$ cat config.mk
export PLATFORM = ihp-sg13g2
export DESIGN_NAME = serial_right_shifter
export DESIGN_NICKNAME = d
export VERILOG_FILES = /design/src/rtl/serial_right_shifter.sv
export SDC_FILE = /design/constraint.sdc
export NUM_CORES = 1
export LEC_CHECK = 0
export ABC_CLOCK_PERIOD_IN_PS = 1600
export BUFFER_PORTS_ARGS = -buffer_cell sg13g2_buf_1
export CAP_MARGIN = 20
export CORE_MARGIN = 22
export CORE_UTILIZATION = 56
export DETAILED_ROUTE_END_ITERATION = 12
export PLACE_DENSITY = 0.95
export SYNTH_ARGS = -nofsm -noshare
export SYNTH_HDL_FRONTEND = slang
export SYNTH_SLANG_ARGS = --single-unit
$ cat constraint.sdc
create_clock -name clock -period 1.6 [get_ports clock]
set_clock_uncertainty 0.15 [all_clocks]
set_input_delay 0.16 -clock clock [delete_from_list [all_inputs] [get_ports clock]]
set_output_delay 0.16 -clock clock [all_outputs]
set_load 0.05 [all_outputs]
$ cat src/rtl/serial_right_shifter.sv
// rtl/serial_right_shifter.sv - multi-cycle 32-bit SRL/SRA shifter, one bit position per clock
module serial_right_shifter (
    input  logic        clock,
    input  logic        ctrl_reset,
    input  logic        ctrl_start,
    input  logic [31:0] data_operandA,
    input  logic [4:0]  ctrl_shiftamt,
    input  logic        ctrl_arith,
    output logic [31:0] data_result,
    output logic        data_shiftout,
    output logic        data_resultRDY,
    output logic        ctrl_busy
);

    typedef enum logic [1:0] {
        IDLE  = 2'd0,
        SHIFT = 2'd1,
        DONE  = 2'd2
    } state_t;

    state_t      r_state;
    state_t      w_next_state;
    logic [4:0]  r_count;
    logic        r_fill;
    logic [31:0] r_result;
    logic        r_shiftout;
    logic        w_accept;

    // A new operation may be loaded from IDLE or during the single DONE cycle.
    assign w_accept = ctrl_start && (r_state != SHIFT);

    always_ff @(posedge clock or negedge ctrl_reset) begin
        if (!ctrl_reset) begin
            r_state <= IDLE;
        end else begin
            r_state <= w_next_state;
        end
    end

    always_comb begin
        w_next_state = r_state;
        case (r_state)
            IDLE, DONE: begin
                if (w_accept) begin
                    w_next_state = (ctrl_shiftamt == 5'd0) ? DONE : SHIFT;
                end else begin
                    w_next_state = IDLE;
                end
            end
            SHIFT: begin
                if (r_count == 5'd1) begin
                    w_next_state = DONE;
                end
            end
            default: w_next_state = IDLE;
        endcase
    end

    // Fill bit is frozen at load so SRA keeps replicating the original sign.
    always_ff @(posedge clock or negedge ctrl_reset) begin
        if (!ctrl_reset) begin
            r_result   <= 32'd0;
            r_shiftout <= 1'b0;
            r_count    <= 5'd0;
            r_fill     <= 1'b0;
        end else if (w_accept) begin
            r_result   <= data_operandA;
            r_shiftout <= 1'b0;
            r_count    <= ctrl_shiftamt;
            r_fill     <= ctrl_arith & data_operandA[31];
        end else if (r_state == SHIFT) begin
            r_result   <= {r_fill, r_result[31:1]};
            r_shiftout <= r_result[0];
            r_count    <= r_count - 5'd1;
        end
    end

    assign data_result    = r_result;
    assign data_shiftout  = r_shiftout;
    assign data_resultRDY = (r_state == DONE);
    assign ctrl_busy      = (r_state == SHIFT);

endmodule

==> metrics.txt, run 1 <==
path depth of the worst reg2reg path=5; 1st-pass router iterations=4; overall die height=about 130 um; IO Port Bufs=between 70 and 80; Metal2 WL=roughly 5300 um; Clk Tree Root Cell=buf_4; die area=~16,000 um2; crit-path max FO=7; antenna cell count=0; Starting DRT DRC Count=86; Commonest cells post-synth=dfrbpq_1, o21ai_1, a21oi_1, nor2b_1, nand2_1; Metal3 WL=3630 um; Hold WS=between 0.008 and 0.009 ns; Yosys top cell area share=approximately 52%; Die Wd=around 130 um; WL Metal4=~200 um; Post-Syn Instances=about 240; largest net degree at the start of global routing=9; Syn Nets=~280; CP startpoint kind=flop; Internal=between 2 and 3 mW; CP Capture Type=flop; Worst slew margin=90.1%; Max Clock Freq=approximately 760 MHz; pwr dens=about 850 nW/um2; Critical-path top delay cell=dlygate4sd3_1; DRC=0; Cell variety after synth=26; Gate power share=approximately two fifths; grt ovf=0; Psw=about 1.6 mW; H-tree lvl count=3; Tot Pwr=about 4.3 mW; Starting Density=between 50% and 60%; vias per cell=5.48; Leak=about 120 nW; critical setup path kind=reg -> reg; end of the critical path=r_fill; most frequent cell after synthesis=dfrbpq_1; Post-DP HPWL=around 6600 um; cell chain of the critical path=nand2b_2 > buf_1 > nand4_1 > dlygate4sd3_1 > o21ai_1; Ys Warns=1; post-CTS setup buffer count=0; peak supply drop=about 6.4 mV; HP Class=in -> reg; power share of the clock group=about a tenth; Period minus WS final=approximately 1.3 ns; sequential power share=50.7%; Routed WL=approximately 9000 um; CTS Sinks=41; R2R Path End=r_fill; latest clock arrival within the worst-skew pair=0.22 ns; Worst Setup SP=r_state[1]; Post-Layout Cell Count=378; overall routing resource usage=between 7 and 8%; design area=approximately 5100 um2; worst reg2reg path startpoint=r_state[1]; RSZ-0062 raised after global routing=false; dominant cell type by area after synthesis=dfrbpq_1; P&R area growth vs syn=32.1%; Final setup viols=0; switching share of total power=between 30% and 40%; r2r setup slk=0.29 ns; drt wl/cell=between 20 and 25 um; fin nets=between 400 and 500; Layout fillers=between 200 and 300; flops & latches, synth=41; synthesized area=3860 um2; Worst-Margin Slew=0.248 ns; max-fanout violation count=0; maxcap violations=0; Final ANT Viol Nets=0; Crit path required time=between 1.5 and 2 ns; Tap Cells=0; Rows=21; crit-path max cell delay=0.42 ns; Tcrit/Tclk final=82.0%; total CTS buffers=9; vias in the first global route=2,101; Clock Path Buffers=2; gp weighted congestion=between 0.5 and 0.6; I/O Pins=76; Max Slew Vio Count=0; placed cells=~330; post-route setup TNS=0 ns; CTS tree=done; status=finished, final reports clean; Vias=a little over 2,000; first-pass GRT wire length=13,900 um; Synth area leaders=dfrbpq_1, o21ai_1, a21oi_1; Core Box Area=around 6600 um2; Worst-path clk slew=around 0.05 ns; mean post-synth cell area=16.3 um2; top_reg_cell synth=dfrbpq_1; DP Area=~4500 um2; count of final hold-check violations=0; Arr. time, crit path=~1.3 ns; register area share after synthesis=~52%; initial antenna violation count=0; ratio of cells with drive above 1 in the final layout=under 10%
-- cell families after synthesis --
kind of cell,after synthesis,share of synthesized area (%)
buf+inv,24,7.62
flops,41,52.1
mux,2,0.941
compound gates,74,17.6
simple gates,95,21.7
-- final cells by class --
class / count / area, um2 / area share (%)
clock inverter: 7 / 38.1 / 0.748
timing repair buffer: 145 / 1330 / 26.2
clock buffer: 9 / 131 / 2.57
inverter: 5 / 29.0 / 0.570
multi-input combinational: 171 / 1550 / 30.5
sequential: 41 / 2010 / 39.4
-- state kept, by name, summed over array words and instances (netlist names) --
signal / flops
r_fill: 1
data_result: 32
r_state: 2
r_count: 5
data_shiftout: 1
-- layout by cell type, fill, tap and decap left out, drive strengths merged, types with 2 or more instances in the layout --
master       count
a21oi           35
buf            126
dfrbpq          41
dlygate4sd3     28
inv             12
mux2             2
nand2           33
nand2b           7
nand3            3
nand3b           2
nor2b           34
nor3             6
nor4             3
o21ai           37
or2              2
-- per-layer routing --
metal | part of all wire [%] | global-route usage, %
Metal5 | 0 | 0
Metal3 | 40 | 11.5
Metal4 | 2.2 | 0
Metal2 | 58 | 21.5
-- power groups by stage --
| stage | Sequential (mW) | Clock (mW) | Combinational [mW] |
|---|---|---|---|
| final | 2.20 | 0.457 | 1.69 |
| after global routing | 2.24 | 0.503 | 1.82 |
| after CTS | 2.20 | 0.468 | 1.68 |
| after detailed placement | 2.22 | 0 | 1.63 |
| after global placement | 2.20 | 0 | 1.59 |
| after floorplan | 2.69 | 0 | 0.784 |
-- how the worst min path moves through the flow --
stage	start	to	depth (start not counted)
2_1_floorplan	ctrl_reset	data_result[0]	0
3_3_place_gp	data_result[16]	data_result[15]	2
4_1_cts	data_operandA[13]	data_result[13]	3
5_1_grt	data_operandA[17]	data_result[17]	3
6_report	data_operandA[16]	data_result[16]	3
3_5_place_dp	data_result[16]	data_result[15]	2
-- what timing repair did --
item	4_1_cts	5_1_grt
hold buffers	28	0
resized for setup	0	0
hold endpoints to repair	27	0
-- metrics by stage --
| step | util [%] | worst slack, ns |
|---|---|---|
| after floorplan | - | 0.723 |
| after detailed placement | 68.2 | 0.248 |
| final | 77.7 | 0.289 |
| after CTS | 77.7 | 0.299 |
| after global placement | 67.9 | 0.471 |
| after global routing | 77.7 | 0.199 |
-- critical path, delay by kind of cell, from the launching register on --
kind / cells / cell delay [ns]
AO/OA/AOI/OAI: 1 / 0.04
flip-flops: 1 / 0.19
AND/OR/NAND/NOR: 2 / 0.25
buffers and inverters: 2 / 0.56
Power figures use the tool's default switching activity.
==> run 2, diff against run 1 <==
- ABC_CLOCK_PERIOD_IN_PS: 1600 -> 1200
- CORE_UTILIZATION: 56 -> 47
- PLACE_DENSITY: 0.95 -> 0.9
- clock period: 1.6 -> 1.2 ns (I/O delays scaled with it)
==> run 2 against run 1 <==
Critical path depth down 1. Sequential power up 33%. Utilization down 11 points. Cell area up 3.3%. Clock power up 33%.
==> metrics.txt, run 2 (synthesis gave the netlist of run 1 again) <==
status=finished, final reports clean (unchanged); Arr. time, crit path=0.84 ns (was 1.26 ns); Die Wd=135 um (was 127 um); overall routing resource usage=7.16% (was 7.93%); I/O Pins=76 (unchanged); die area=18,100 um2 (was 16,100 um2); CP Capture Type=output port (was flop); peak supply drop=6.92 mV (was 6.36 mV); fin nets=421 (was 414); Crit path required time=0.93 ns (was 1.55 ns); Worst Setup SP=r_state[1] (unchanged); Metal2 WL=5130 um (was 5300 um); Clock Path Buffers=2 (unchanged); Max Slew Vio Count=0 (unchanged); crit-path max FO=8 (was 7); antenna cell count=0 (unchanged); most frequent cells in the layout=buf_1, dfrbpq_1, o21ai_1, dlygate4sd3_1, a21oi_1 (was buf_1, dfrbpq_1, o21ai_1); overall die height=135 um (was 127 um); Layout fillers=395 (was 290); 1st-pass router iterations=6 (was 4); first-pass GRT wire length=14,200 um (was 13,900 um); Tcrit/Tclk final=about 92%; drt wl/cell=23.9 um (was 24.2 um); WL Metal4=384 um (was 202 um); H-tree lvl count=3 (unchanged); Worst slew margin=90.5% (was 90.1%); Starting Density=49.1% (was 58.8%); HP Class=in -> reg (unchanged); min-delay src=ctrl_shiftamt[2] (was data_operandA[16]); Rows=23 (was 21); Tap Cells=0 (unchanged); placed cells=332 (was 334); CP startpoint kind=flop (unchanged); Worst-Margin Slew=0.238 ns (was 0.248 ns); Max Clock Freq=905 MHz; Hold WS=0.0275 ns (was 0.00891 ns); Metal3 WL=3690 um (was 3630 um); Final ANT Viol Nets=0 (unchanged); DRC=0 (unchanged); critical setup path kind=reg -> out (was reg -> reg); commonest non-fill, non-tap cell in the layout=buf_1 (unchanged); post-route setup TNS=0 ns (unchanged); vias in the first global route=2,117 (was 2,101); total CTS buffers=9 (unchanged); initial antenna violation count=0 (unchanged); pwr dens=1120 nW/um2 (was 854 nW/um2); RSZ-0062 raised after global routing=false (unchanged); post-CTS setup buffer count=0 (unchanged); count of final hold-check violations=0 (unchanged); worst reg2reg path startpoint=r_state[1] (unchanged); vias per cell=5.61 (was 5.48); largest net degree at the start of global routing=9 (unchanged); latest clock arrival within the worst-skew pair=0.22 ns (about the same); Starting DRT DRC Count=130 (was 86); Routed WL=9210 um (was 9130 um); max-fanout violation count=0 (unchanged); maxcap violations=0 (unchanged); CTS Sinks=41 (unchanged); gp weighted congestion=0.532 (was 0.536); IO Port Bufs=75 (unchanged); Worst-path clk slew=0.05 ns (about the same); Clk Tree Root Cell=buf_4 (unchanged); Largest register FFs=32 (unchanged); Final setup viols=0 (unchanged); CTS tree=done (unchanged); Core Box Area=7850 um2 (was 6550 um2); Post-Layout Cell Count=385 (was 378); grt ovf=0 (unchanged); Vias=2,160 (was 2,073); P&R area growth vs syn=36.5% (was 32.1%); Leak=197 nW (was 125 nW); ratio of cells with drive above 1 in the final layout=7.27% (was 4.23%); Post-DP HPWL=6760 um (was 6610 um); Period minus WS final=roughly 1.1 ns
run 2: cell count changes in the layout (fill, tap and decap cells not counted):
cell,before,now
dlygate4sd3_1,28,37
buf_2,2,12
dfrbpq_2,0,1
dfrbpq_1,41,40
buf_8,1,2
buf_1,113,100
run 2: path summary, 6_finish.rpt:
path | end | slack [ns] | depth (start not counted)
max | ctrl_busy | 0.09 | 4
min | r_state[1] | 0.03 | 4
max reg2reg | data_result[11] | 0.10 | 6
min reg2reg | data_result[5] | 0.15 | 2
max in group asynchronous | data_result[10] | 0.54 | 3
min in group asynchronous | data_shiftout | 0.06 | 2
run 2: critical path: stages, from the launching register on:
cell and delay [ns]:
dfrbpq_1 0.19, nand2b_2 0.13, inv_2 0.06, buf_4 0.12, buf_8 0.10
run 2: timing repair:
item / 4_1_cts / 5_1_grt
setup endpoints to repair: 1 / 1
cloned: 0 / 0
hold buffers: 36 / 1
pin swaps: 0 / 0
resized for setup: 1 / 2
endpoints found under the hold margin: 35 / 1
run 2: through the flow:
| step | power (mW) | setup WS (ns) | utilization (%) | cell area (um2) |
|---|---|---|---|---|
| 2_1_floorplan | 4.63 | 0.323 | - | 3860 |
| 5_1_grt | 6.19 | 0.0140 | 67.1 | 5260 |
| 4_1_cts | 5.89 | 0.0454 | 66.8 | 5240 |
| 3_3_place_gp | 5.11 | 0.214 | 56.9 | 4470 |
| 3_5_place_dp | 5.20 | 0.117 | 57.1 | 4480 |
| 6_report | 5.88 | 0.0946 | 67.1 | 5260 |
run 2: final cells by class:
| class | count | area [um2] | share of cell area, % |
|---|---|---|---|
| Clock inverter | 7 | 38.1 | 0.724 |
| Inverter | 5 | 29.0 | 0.552 |
| Timing Repair Buffer | 152 | 1500 | 28.5 |
| Clock buffer | 9 | 131 | 2.48 |
| Multi-Input combinational cell | 171 | 1550 | 29.5 |
| Sequential cell | 41 | 2010 | 38.2 |
run 2: power by group:
part           total [mW]  switching (mW)  internal [mW]
registers            2.93           0.272           2.65
clock network       0.610           0.317          0.293
logic                2.34            1.53          0.810
run 2: per-layer routing:
metal | vias to the layer above | global-route usage (%) | part of all wire, %
Metal5 | - | 0 | 0
Metal4 | 0 | 0 | 4.2
Metal3 | 76 | 10.2 | 40
Metal2 | 959 | 19.6 | 56
Metal1 | 1125 | - | -
==> run 3, diff against run 2 <==
- ABC_CLOCK_PERIOD_IN_PS: 1200 -> 1130
- CORE_UTILIZATION: 47 -> 52
- PLACE_DENSITY: 0.9 -> 0.94
- clock period: 1.2 -> 1.13 ns (I/O delays scaled with it)
==> run 3 against run 2 <==
Via count is 2.2% lower. Power grew 14%. Critical path type is now reg -> reg. Hold slack worse by 0.023 ns. Flip-flop and latch count unchanged. First-iteration DRC count down 18%. Register-to-register slack worse by 0.05 ns. Die area shrank 6.5%. Largest cell class unchanged. Combinational power up 26%. Worst setup slack got worse by 0.040 ns. Sequential share of layout area is 1.4 points lower. Clock-buffer cell count did not move. Utilization is 9.5 points higher.
==> metrics.txt, run 3 (synthesis gave the netlist of run 1 again) <==
count of final hold-check violations=0 (unchanged); gp weighted congestion=0.544 (was 0.532); first-pass GRT wire length=14,500 um (was 14,200 um); Arr. time, crit path=1.01 ns (was 0.84 ns); cell chain of the critical path=nand2b_2 > inv_4 > buf_4 > buf_8 > buf_1 > nand2_1 > o21ai_1 (was nand2b_2 > inv_2 > buf_4 > buf_8); drt wl/cell=24.2 um (was 23.9 um); Leak=152 nW (was 197 nW); Vias=2,112 (was 2,160); Clk Tree Root Cell=buf_4 (unchanged); Worst-Margin Slew=0.241 ns (was 0.238 ns); overall die height=130 um (was 135 um); fin nets=419 (was 421); max-fanout violation count=0 (unchanged); setup ws final=0.0548 ns (was 0.0946 ns); overall routing resource usage=7.59% (was 7.16%); H-tree lvl count=3 (unchanged); HP Class=in -> reg (unchanged); crit-path max FO=8 (unchanged); path depth of the worst reg2reg path=7 (was 6); Top Family by Delay on Critical Path=buffers and inverters (unchanged); Max Slew Vio Count=0 (unchanged); initial antenna violation count=0 (unchanged); 1st-pass router iterations=4 (was 6); antenna cell count=0 (unchanged); Starting Density=54.0% (was 49.1%); latest clock arrival within the worst-skew pair=0.22 ns (about the same); Place WS=0.109 ns (was 0.117 ns); Layout fillers=303 (was 395); grt ovf=0 (unchanged); vias in the first global route=2,149 (was 2,117); Routed WL=9270 um (was 9210 um); CP bufs+invs=4 (was 3); Hold Path Depth=3 (was 4); critical setup path kind=reg -> reg (was reg -> out); multi-input logic area=1550 um2 (unchanged); Critical-path top delay cell=dfrbpq_2 (was dfrbpq_1); Register Area=2010 um2 (about the same); status=finished, final reports clean (unchanged); die area=16,900 um2 (was 18,100 um2); Period minus WS final=1.08 ns; Tcrit/Tclk final=a little over nine tenths; Max Clock Freq=930 MHz; Final setup viols=0 (unchanged); Clock Path Buffers=2 (unchanged); most frequent cells in the layout=buf_1, dfrbpq_1, o21ai_1 (was buf_1, dfrbpq_1, o21ai_1, dlygate4sd3_1, a21oi_1); Crit path required time=1.07 ns (was 0.93 ns); maxcap violations=0 (unchanged); design area=5470 um2 (was 5260 um2); Worst slew margin=90.4% (was 90.5%); Crit path depth=7 (was 4); total CTS buffers=9 (unchanged); largest net degree at the start of global routing=9 (unchanged); ratio of cells with drive above 1 in the final layout=8.88% (was 7.27%); CTS tree=done (unchanged); vias per cell=5.51 (was 5.61); Starting DRT DRC Count=107 (was 130); P&R area growth vs syn=41.8% (was 36.5%); pwr dens=1220 nW/um2 (was 1120 nW/um2); CTS Sinks=41 (unchanged); DRC=0 (unchanged); post-route setup TNS=0 ns (unchanged); peak supply drop=18.8 mV (was 6.92 mV); DP Area=4630 um2 (was 4480 um2); IO Port Bufs=75 (unchanged); CP startpoint kind=flop (unchanged); Largest register FFs=32 (unchanged); Post-DP HPWL=6570 um (was 6760 um); Tap Cells=0 (unchanged); Worst-path clk slew=0.04 ns (was 0.05 ns); Die Wd=130 um (was 135 um); Core Box Area=7150 um2 (was 7850 um2); Rows=22 (was 23); crit-path max cell delay=0.19 ns (about the same); commonest non-fill, non-tap cell in the layout=buf_1 (unchanged); I/O Pins=76 (unchanged); CP Capture Type=flop (was output port); Final Core Density=76.5% (was 67.1%); Final ANT Viol Nets=0 (unchanged)
run 3: cell type report:
cell class / instances / area share [%]
flip-flops and latches: 41 / 36.8
repair buffers: 150 / 31.1
multi-input cells: 171 / 28.4
clock buffers: 9 / 2.39
clock inverters: 7 / 0.697
inverters: 5 / 0.597
run 3: layer usage:
layer   GRT usage [%]  vias to the layer above  wire [um]
Metal1              -                     1124          -
Metal2           21.1                      937       5370
Metal3           10.6                       51       3610
Metal4              0                        0        288
Metal5              0                        -          0
run 3: through the flow:
step                hold slack (ns)  total power, mW  instances
floorplan                    0.0600             4.91        236
global placement              0.129             5.74        330
detailed placement            0.129             5.82        330
CTS                         0.00236             6.58        383
global route                0.00341             7.04        383
finish                      0.00490             6.69        383
run 3: where the power goes:
part / total [mW] / switching [mW] / internal, mW
Combinational: 2.94 / 1.71 / 1.23
Clock: 0.643 / 0.332 / 0.311
Sequential: 3.11 / 0.287 / 2.82
Total: 6.69 / 2.33 / 4.36
run 3: path summary, 6_finish.rpt:
path | from | end | slack (ns)
max | r_state[1] | data_result[7] | 0.05
min | data_operandA[7] | data_result[7] | 0.005
max reg2reg | r_state[1] | data_result[7] | 0.05
min reg2reg | data_result[23] | data_result[22] | 0.14
max in group asynchronous | ctrl_reset | data_result[11] | 0.48
min in group asynchronous | ctrl_reset | data_result[29] | 0.10
run 3: worst reg2reg max path: cells and delay by family, from the launching register on:
kind	cells	stage delay (ns)
flops	1	0.19
simple gates	2	0.20
buf+inv	4	0.35
compound gates	1	0.05
run 3: repair_timing:
action,CTS,global route
gates resized for setup,2,5
cloned,0,0
setup endpoints to repair,1,3
hold buffers,35,0
hold endpoints to repair,34,0
setup buffers,2,0
